`src/rtl/vec_elem_sequencer.sv`:
```
// vec_elem_sequencer: splits a 32-bit vector op into ELEM_W-wide element ops on a shared lane and packs one writeback
module vec_elem_sequencer #(
    parameter int ELEM_W = 8
) (
    input  logic              clk_i,
    input  logic              rst_n_i,
    input  logic              start_i,
    input  logic              flush_i,
    input  logic [2:0]        funct3_i,
    input  logic [31:0]       src1_i,
    input  logic [31:0]       src2_i,
    input  logic [4:0]        rd_i,
    output logic              stall_o,
    output logic              busy_o,
    output logic              elem_valid_o,
    input  logic              elem_ready_i,
    output logic [ELEM_W-1:0] elem_a_o,
    output logic [ELEM_W-1:0] elem_b_o,
    output logic [2:0]        elem_op_o,
    input  logic              elem_result_valid_i,
    input  logic [ELEM_W-1:0] elem_result_i,
    output logic              wb_valid_o,
    output logic [4:0]        wb_rd_o,
    output logic [31:0]       wb_data_o
);
    localparam int NUM_ELEMS = 32 / ELEM_W;
    localparam int IDX_W = NUM_ELEMS > 1 ? $clog2(NUM_ELEMS) : 1;
    typedef enum logic [2:0] {IDLE, ISSUE, WAIT, WRITE, DRAIN} state_t;
    state_t state, state_nx;
    logic [IDX_W-1:0] idx;
    logic [31:0] a_q, b_q, res_q, wb_data_q, a_sh, b_sh;
    logic [2:0] op_q;
    logic [4:0] rd_q, wb_rd_q;
    logic accept, last;
    assign accept = state == IDLE && start_i && !flush_i;
    assign last = 32'(idx) == NUM_ELEMS - 1;
    assign a_sh = a_q >> (32'(idx) * ELEM_W);
    assign b_sh = b_q >> (32'(idx) * ELEM_W);
    assign elem_a_o = a_sh[ELEM_W-1:0];
    assign elem_b_o = b_sh[ELEM_W-1:0];
    assign elem_op_o = op_q;
    always_comb begin
        state_nx = state;
        stall_o = accept || state == ISSUE || state == WAIT || state == DRAIN;
        busy_o = state != IDLE;
        elem_valid_o = state == ISSUE;
        wb_valid_o = state == WRITE;
        wb_rd_o = state == WRITE ? rd_q : wb_rd_q;
        wb_data_o = state == WRITE ? res_q : wb_data_q;
        case (state)
            IDLE:    state_nx = accept ? ISSUE : IDLE;
            ISSUE:   state_nx = elem_ready_i ? (flush_i ? DRAIN : WAIT) : (flush_i ? IDLE : ISSUE);
            WAIT:    state_nx = elem_result_valid_i ? (flush_i ? IDLE : last ? WRITE : ISSUE)
                                                    : (flush_i ? DRAIN : WAIT);
            WRITE:   state_nx = IDLE;
            DRAIN:   state_nx = elem_result_valid_i ? IDLE : DRAIN;
            default: state_nx = IDLE;
        endcase
    end
    always_ff @(posedge clk_i or negedge rst_n_i) begin
        if (!rst_n_i) state <= IDLE;
        else state <= state_nx;
    end
    // wb_* outputs replay the held copy outside WRITE so they keep their last value
    always_ff @(posedge clk_i or negedge rst_n_i) begin
        if (!rst_n_i) begin
            idx <= '0;
            a_q <= '0;
            b_q <= '0;
            res_q <= '0;
            op_q <= '0;
            rd_q <= '0;
            wb_data_q <= '0;
            wb_rd_q <= '0;
        end else begin
            if (accept) begin
                a_q <= src1_i;
                b_q <= src2_i;
                op_q <= funct3_i;
                rd_q <= rd_i;
                res_q <= '0;
                idx <= '0;
            end
            if (state == WAIT && elem_result_valid_i && !flush_i) begin
                for (int e = 0; e < NUM_ELEMS; e++)
                    if (32'(idx) == e) res_q[e*ELEM_W +: ELEM_W] <= elem_result_i;
                if (!last) idx <= idx + 1'b1;
            end
            if (state == WRITE) begin
                wb_data_q <= res_q;
                wb_rd_q <= rd_q;
            end
        end
    end
endmodule

```
`config.mk`:
```
export PLATFORM = asap7
export DESIGN_NAME = vec_elem_sequencer
export DESIGN_NICKNAME = d
export VERILOG_FILES = /design/src/rtl/vec_elem_sequencer.sv
export SDC_FILE = /design/constraint.sdc
export NUM_CORES = 1
export LEC_CHECK = 0
export ABC_AREA = 1
export BUFFER_PORTS_ARGS = -buffer_cell BUFx2_ASAP7_75t_R
export CAP_MARGIN = 40
export CORE_MARGIN = 1
export CORE_UTILIZATION = 30
export CORNER = BC
export CTS_BUF_LIST = BUFx8_ASAP7_75t_R
export CTS_CLUSTER_SIZE = 30
export DETAILED_ROUTE_END_ITERATION = 10
export SLEW_MARGIN = 20
export SYNTH_ARGS = -nofsm -noshare
export SYNTH_HDL_FRONTEND = slang
export SYNTH_SLANG_ARGS = --single-unit
```
`constraint.sdc`:
```
# times in ps, capacitances in fF
create_clock -name clk_i -period 230 [get_ports clk_i]
set_input_delay 46 -clock clk_i [delete_from_list [all_inputs] [get_ports clk_i]]
set_output_delay 46 -clock clk_i [all_outputs]
set_load 10 [all_outputs]
```
==> results of run 1 <==
-- placed cells by master, fill, tap and decap left out, drive strengths merged --
master | synthesis | routed
AND2 | 2 | 2
AND4 | 5 | 5
AOI21 | 111 | 111
AOI22 | 33 | 33
BUF | 60 | 237
DFFASRHQN | 146 | 146
INV | 78 | 92
MAJ | 1 | 1
NAND2 | 91 | 91
NAND3 | 38 | 38
NOR2 | 81 | 81
OA21 | 1 | 1
OAI21 | 33 | 33
OR2 | 1 | 1
OR4 | 33 | 33
TIEHI | 1 | 146
-- kinds of logic after synthesis --
logic type | Yosys count | synth area share
adder cells (fa/ha/maj) | 1 | 0.00117
other | 1 | 0.000391
buffers and inverters | 138 | 0.0783
AO/OA/AOI/OAI | 178 | 0.194
flip-flops | 146 | 0.495
AND/OR/NAND/NOR | 251 | 0.231
-- metal layers --
metal,share of wire,track usage,wire [um],up-vias
M1,-,-,-,2842
M2,0.40,0.163,1020,4306
M3,0.50,0.145,1290,355
M4,0.074,0.0258,192,88
M5,0.032,0.0210,82,2
M6,0,0,0,0
M7,0,0,0,-
-- metrics by stage --
| step | power [mW] | hold slack, ps | area, um2 | utilization |
|---|---|---|---|---|
| after global placement | 2.19 | 36.3 | 132 | 0.356 |
| final | 3.13 | 4.33 | 145 | 0.393 |
| after detailed placement | 2.20 | 36.5 | 132 | 0.356 |
| after floorplan | 1.98 | 29.1 | 119 | - |
| after global routing | 3.24 | 0.935 | 145 | 0.393 |
| after CTS | 3.14 | 0.845 | 144 | 0.391 |
-- how the worst max path moves through the flow --
stage                               end  depth (start not counted)  slack (ps)      from
after global placement          rd_q[1]                          7          13  state[1]
after detailed placement        b_q[15]                          7          12  state[1]
after CTS                 wb_data_o[29]                          8         -24  state[1]
after global routing      wb_data_o[29]                          8         -33  state[1]
after floorplan           wb_data_o[22]                          7           2  state[2]
final                     wb_data_o[29]                          8         -22  state[1]
-- what timing repair did --
item,CTS,global route
setup buffers,21,12
gates cloned,7,0
hold buffers,1,0
pin swaps,18,29
setup endpoints to repair,57,96
endpoints found under the hold margin,8,0
gates resized for setup,214,10
-- cell type report --
cell class	instances	area, um2	share of cell area
Sequential cell	146	55.3	0.381
Tap cell	142	4.14	0.0285
Clock inverter	14	1.06	0.00733
Clock buffer	18	3.15	0.0217
Multi-Input combinational cell	430	48.0	0.331
Timing Repair Buffer	219	23.5	0.162
Tie cell	146	6.39	0.0440
Inverter	78	3.63	0.0250
-- flip-flops by register name, summed over array words and instances (netlist names) --
register   flops
res_q         32
b_q           32
rd_q           5
idx            2
elem_op_o      3
a_q           32
state          3
wb_data_q     32
wb_rd_q        5
-- where the power goes --
part / internal, mW / switching, mW / total, mW
clock: 0.383 / 0.393 / 0.776
combinational: 0.444 / 0.767 / 1.21
sequential: 1.01 / 0.136 / 1.14
total: 1.83 / 1.30 / 3.13
-- critical path: stages, from the launching register on --
cell         delay [ps]
DFFASRHQNx1          42
BUFx6f               17
INVx4                 5
NAND2x1               7
OR2x2                18
INVx4                 9
BUFx6f               19
OAI21x1              14
BUFx6f               19
==> qor.yml, run 1 <==
synth:
  synth_common_cells: "DFFASRHQNx1, AOI21x1, NAND2x1"
  synth_top_area_cell: "DFFASRHQNx1"
  yosysMostFrequentCell: "DFFASRHQNx1"
  avgSynthCellArea_um2: 0.156
  synthTopCellsByArea: "DFFASRHQNx1, AOI21x1, NAND2x1"
  synthCells: 715
  synthesis.area_um2: 112
  ys_ff_latch: 146
  yosysSeqAreaShare: 0.495
  synthFlopType: "DFFASRHQNx1"
  synth_top_area_share: 0.495
  yosysWarnings: 1
  async_flop_share: 1.00
  ys_types: 24
floorplan:
  die_h_um: 21.3
  num_rows: 71
  fp.dieW_um: 21.3
  start_util: 0.303
  dieArea_um2: 454
  top_level_ports: 146
  core-area_um2: 370
timing:
  setup_ws_ps: -22.4
  slew_violations: 0
  fin_crit_ps: 252
  relSlewSlack: 0.557
  max_slew.worst_pin.slew_ps: 142
  setup_viol: 56
  max_freq_ghz: 3.96
  hold_violations: 0
  finalCritPeriodShare: 1.10
  tns_ps: -980
  grt_setup_unrepaired: "yes"
  skew_ps: 3.43
worst_setup_path:
  startpoint_type: "flop"
  worstPathMaxFanout: 6
  worst_setup_path_end_kind: "output port"
  regToRegStartpoint: "state[1]"
  worstPathRequired_ps: 184
  r2r_slack_ps: 7
  worst_r2r_path_depth: 9
  rr_endpoint: "res_q[21]"
  worstPathArrival_ps: 206
  path_class: "flop to output port"
cells_and_area:
  area_delta_synth_final_pct: 29.9
  n_fill_cell: 1819
  antenna_cells: 0
  final_cells: 1193
  fin_nets: 1124
  drive_gt1_frac: 0.262
routing:
  dr.first_iter.drc_count: 137
  routed_wl_um: 2590
  first_pass_iters: 4
  via_count: 7593
  drc: 0
  via_per_inst: 6.36
  ant_nets: 0
  wl_per_cell_um: 2.17
placed_design:
  gp_congestion: 0.539
  port_buffers: 145
  dp_worst_setup_slack_ps: 12.0
  placed_cells: 1123
  place_hpwl_um: 1810
hold_path:
  worstHoldPathType: "input pin to asynchronous set/reset pin"
global_routing:
  grt_pass1_wl_um: 4110
  grtUsageTotal: 0.0723
  grt_max_degree: 58
  grt_pass1_vias: 7393
  grt-ovfl-total: 0
outcome:
  status: "complete, but fails checks"
  violations: "negative setup slack"
clocking:
  cts_buffer_depth: 2
  clock_sink_count: 146
  cts_tree: "done"
  cts.reportedPaths.clkPinSlew_ps: 13
  h-tree-depth: 4
  ctsRootBufferMaster: "BUFx8"
  cts_inserted_buffers: 17
  worstSkewPairLatency_ps: 49
power:
  power_leakage_nw: 76.6
  power.density_nw_per_um2: 21600
  max-vdd-ir-drop_v: 0.00504
flow_run:
  drv_cap: 0
Power figures use the tool's default switching activity.
==> run 2, diff against run 1 <==
MAX_ROUTING_LAYER = M5   (was unset)
==> qor.yml, run 2 (synthesis results as in run 1) <==
outcome:
  status: "complete, but fails checks"
  violations: "negative setup slack"
routing:
  route.m4.wl_um: 176  # -8.3%
  via_count: 7504  # -1.2%
  drc: 0  # unchanged
  ant_nets: 0  # unchanged
  routed_wl_um: 2550  # -1.7%
  via_per_inst: 6.33  # -0.59%
  m2_length_um: 1030  # +0.59%
  wl_m3_um: 1260  # -2.0%
  wl_per_cell_um: 2.15  # -1.1%
  first_pass_iters: 3  # -1
  dr.first_iter.drc_count: 130  # -5.1%
floorplan:
  core-area_um2: 370  # unchanged
  num_rows: 71  # unchanged
  dieArea_um2: 454  # unchanged
  fp.dieW_um: 21.3  # unchanged
  top_level_ports: 146  # unchanged
  die_h_um: 21.3  # unchanged
  start_util: 0.303  # unchanged
cells_and_area:
  fin_area_um2: 144  # -0.60%
  fin_nets: 1118  # -0.53%
  antenna_cells: 0  # unchanged
  area_delta_synth_final_pct: 29.1
  final_cells: 1186  # -0.59%
  drive_gt1_frac: 0.253  # -0.00878
  final_cell_mix: "DFFASRHQNx1, TIEHIx1, AOI21x1, NAND2x1, BUFx2"
timing:
  fin_crit_ps: 255  # +2.67 ps
  grt_setup_unrepaired: "yes"
  skew_ps: 4.27  # +0.843 ps
  max_freq_ghz: 3.92  # -1.0%
  hold_violations: 0  # unchanged
  max_slew.worst_pin.slew_ps: 126  # -16.0 ps
  hold_slack_ps: 4.51  # +0.187 ps
  tns_ps: -1347  # -367 ps
  setup_viol: 105  # +88%
  slew_violations: 0  # unchanged
  setup_ws_ps: -25.1  # -2.67 ps
  finalCritPeriodShare: 1.11  # +0.0116
  relSlewSlack: 0.607  # +0.0501
power:
  power_leakage_nw: 75.0  # -2.0%
  max-vdd-ir-drop_v: 0.00609  # +21%
  power.density_nw_per_um2: 21800  # +1.1%
clocking:
  cts_tree: "done"
  ctsRootBufferMaster: "BUFx8"
  h-tree-depth: 4  # unchanged
  cts.reportedPaths.clkPinSlew_ps: 12  # about the same
  worstSkewPairLatency_ps: 50  # about the same
  cts_inserted_buffers: 17  # unchanged
  cts_buffer_depth: 2  # unchanged
  clock_sink_count: 146  # unchanged
worst_setup_path:
  critPathLaunch: "state[0]"
  rr_endpoint: "b_q[14]"
  critPathTopFamily: "flip-flops"
  regToRegStartpoint: "state[1]"
  cp_cell_sequence: "BUFx10 -> OR4x1 -> OAI21x1 -> BUFx6f"
  max_stage_delay_ps: 51  # +8 ps
  worstPathMaxFanout: 36  # +30
  startpoint_type: "flop"
  worstPathRequired_ps: 184  # about the same
  worst_r2r_path_depth: 9  # unchanged
  path_class: "flop to output port"
  critPathBufInv: 2  # -3
  worstPathArrival_ps: 209  # +3 ps
  worst_setup_path_end_kind: "output port"
  slowest_stage: "DFFASRHQNx1"
  r2r_slack_ps: -13  # -21 ps
flow_run:
  drv_cap: 0  # unchanged
hold_path:
  worstHoldPathType: "input pin to asynchronous set/reset pin"
global_routing:
  grt_pass1_wl_um: 3990  # -3.0%
  grtUsageTotal: 0.0913  # +0.0189
  grt_pass1_vias: 7202  # -2.6%
  grt-ovfl-total: 0  # unchanged
  grt_max_degree: 58  # unchanged
placed_design:
  dp_worst_setup_slack_ps: 11.5  # -0.522 ps
  gp_congestion: 0.592  # +9.8%
  place_hpwl_um: 1810  # -0.39%
  placed_cell_area_um2: 132  # about the same
  port_buffers: 145  # unchanged
  placed_cells: 1123  # unchanged
run 2: cell count changes in the layout (fill, tap and decap cells not counted), moves of 2 or more:
cell,change
BUFx12f,-2
INVx3,-2
BUFx3,-3
INVx4,-2
BUFx4,-2
INVx1,+2
BUFx8,+2
BUFx10,+3
run 2: metrics by stage:
step,util,total power [mW]
after global routing,0.391,3.25
after detailed placement,0.357,2.20
final,0.391,3.15
after global placement,0.357,2.19
after floorplan,-,1.98
after CTS,0.387,3.15
run 2: final cells by class:
type / instances / area [um2]
fillers: 1856 / 225
flip-flops and latches: 146 / 55.3
multi-input cells: 430 / 47.8
repair buffers: 213 / 22.9
tie cells: 146 / 6.39
well taps: 142 / 4.14
inverters: 78 / 3.59
clock buffers: 20 / 3.50
clock inverters: 11 / 0.773
run 2: layer usage:
layer | global-route usage | up-vias | part of all wire
M6 | - | 0 | 0
M1 | - | 2829 | -
M3 | 0.138 | 347 | 0.50
M2 | 0.161 | 4240 | 0.40
M7 | - | - | 0
M5 | 0.0184 | 0 | 0.029
M4 | 0.0257 | 88 | 0.069
run 2: how the worst max path moves through the flow:
stage                         end  slack, ps  cells past startpoint
detailed placement      res_q[20]         11                      7
floorplan           wb_data_o[22]          2                      7
finish              wb_data_o[27]        -25                      4
global placement          rd_q[1]         13                      7
global route        wb_data_o[27]        -32                      4
CTS                   elem_a_o[7]        -23                      6
run 2: what timing repair did:
item	4_1_cts	5_1_grt
cloned	3	1
hold buffers	1	0
setup buffers	18	13
pin swaps	41	16
endpoints found under the setup margin	57	71
gates resized for setup	199	18
hold endpoints to repair	8	0
run 2: where the power goes:
group          leakage [nW]  total, mW  switching [mW]  internal (mW)
Clock                  3.55      0.786           0.373          0.413
Combinational          55.1       1.21           0.765          0.449
Sequential             16.4       1.15           0.137           1.01
Total                  75.0       3.15            1.28           1.87
==> run 3, diff against run 2 <==
clock period = 260 ps   (was 230 ps; I/O delays follow)
==> qor.yml, run 3 (synthesis results as in run 1) <==
global_routing:
  grt_pass1_vias: 7226  # +0.33%
  grtUsageTotal: 0.0895  # -0.00178
  grt_pass1_wl_um: 3890  # -2.5%
  grt-ovfl-total: 0  # unchanged
  grt_max_degree: 47  # -19%
cells_and_area:
  multi_input_area_um2: 48.0  # +0.55%
  antenna_cells: 0  # unchanged
  drive_gt1_frac: 0.253  # about the same
  area_delta_synth_final_pct: 29.4
  final_cell_mix: "DFFASRHQNx1, TIEHIx1, AOI21x1, NAND2x1, BUFx2"
  ff_latch_area_um2: 55.3  # unchanged
  finish.utilization: 0.392  # +0.00102
  n_fill_cell: 1814  # -2.3%
  fin_area_um2: 145  # +0.26%
  fin_nets: 1116  # -0.18%
routing:
  first_pass_iters: 6  # +3
  via_per_inst: 6.33  # about the same
  dr.first_iter.drc_count: 118  # -9.2%
  ant_nets: 0  # unchanged
  routed_wl_um: 2550  # +0.31%
  m2_length_um: 1040  # +0.58%
  wl_m3_um: 1270  # +0.24%
  wl_per_cell_um: 2.15  # +0.40%
  drc: 0  # unchanged
  via_count: 7500  # -0.053%
  route.m4.wl_um: 158  # -10%
placed_design:
  place_hpwl_um: 1790  # -0.86%
  placed_cell_area_um2: 131  # -0.42%
  gp_congestion: 0.588  # -0.59%
  port_buffers: 145  # unchanged
worst_setup_path:
  path_class: "flop to output port"
  worstPathArrival_ps: 212  # +3 ps
  worstPathRequired_ps: 208  # +24 ps
  startpoint_type: "flop"
  worstPathMaxFanout: 36  # unchanged
  worst_setup_path_end_kind: "output port"
timing:
  max_slew.worst_pin.slew_ps: 203  # +77.3 ps
  hold_violations: 1  # +1
  grt_setup_unrepaired: "yes"
  setup_viol: 10  # -90%
  fin_crit_ps: 264
  relSlewSlack: 0.366  # -0.242
  slew_violations: 0  # unchanged
  skew_ps: 4.05  # -0.226 ps
  finalCritPeriodShare: 1.02
  max_freq_ghz: 3.79
  hold_slack_ps: -3.10  # -7.61 ps
  setup_ws_ps: -3.91  # +21.2 ps
floorplan:
  die_h_um: 21.3  # unchanged
  dieArea_um2: 454  # unchanged
  core-area_um2: 370  # unchanged
  fp.dieW_um: 21.3  # unchanged
  num_rows: 71  # unchanged
  top_level_ports: 146  # unchanged
  start_util: 0.303  # unchanged
power:
  power_leakage_nw: 75.6  # +0.73%
  power.density_nw_per_um2: 19400  # -11%
  max-vdd-ir-drop_v: 0.00438  # -28%
  total_power_mw: 2.81  # -11%
clocking:
  cts_buffer_depth: 2  # unchanged
  cts_tree: "done"
  clock_sink_count: 146  # unchanged
  worstSkewPairLatency_ps: 50  # about the same
  h-tree-depth: 4  # unchanged
  cts.reportedPaths.clkPinSlew_ps: 13  # about the same
  cts_inserted_buffers: 17  # unchanged
  ctsRootBufferMaster: "BUFx8"
  ctsHoldBuffers: 0  # -1
outcome:
  violations: "negative hold slack, negative setup slack"
  status: "complete, but fails checks"
flow_run:
  drv_cap: 0  # unchanged
hold_path:
  worstHoldPathType: "input pin to asynchronous set/reset pin"
-- run 3: worst max-delay path, stage by stage, from the launching register on --
cell and delay, ps:
DFFASRHQNx1 51, BUFx10 27, OR4x1 38, OAI21x1 10
BUFx6f 19
-- run 3: path summary, 6_finish.rpt --
kind,from,end,slack (ps),depth (start not counted)
worst max-delay path,state[0],wb_data_o[25],-4,4
worst min-delay path,rst_n_i,b_q[26],-3,1
worst max register to register,state[1],b_q[15],20,10
worst min register to register,wb_data_q[16],wb_data_q[16],37,1
max in group asynchronous,rst_n_i,elem_op_o[0],144,2
min in group clk_i,src1_i[9],a_q[9],12,3
-- run 3: layer usage --
| metal | share of wire | track usage |
|---|---|---|
| M5 | 0.036 | 0.0231 |
| M6 | 0 | - |
| M3 | 0.50 | 0.134 |
| M2 | 0.41 | 0.157 |
| M4 | 0.062 | 0.0239 |
| M7 | 0 | - |
-- run 3: layout make-up --
type / count / area share
inverter: 78 / 0.0250
clock inverter: 11 / 0.00786
timing repair buffer: 209 / 0.154
multi-input combinational: 431 / 0.332
timing repair inverter: 1 / 0.000705
tie: 146 / 0.0441
clock buffer: 21 / 0.0254
sequential: 146 / 0.382
tap: 142 / 0.0286
-- run 3: stage by stage --
step	hold WS (ps)	setup TNS, ps	setup WS [ps]	cells
after global placement	36.3	0	25.2	1117
final	-3.10	-20.0	-3.91	1185
after detailed placement	36.5	0	23.7	1117
after global routing	-6.27	-332	-10.5	1185
after floorplan	35.1	0	8.83	860
after CTS	9.35	-8.98	-1.67	1166
-- run 3: report_power, final --
part,leakage (nW),switching (mW),internal (mW)
Clock,3.88,0.349,0.387
Sequential,16.4,0.123,0.892
Combinational,55.3,0.673,0.382
-- run 3: timing repair --
item | in CTS | in global routing
resized for setup | 130 | 82
setup buffers | 13 | 15
endpoints found under the setup margin | 52 | 56
gates cloned | 4 | 4
pin swaps | 6 | 22
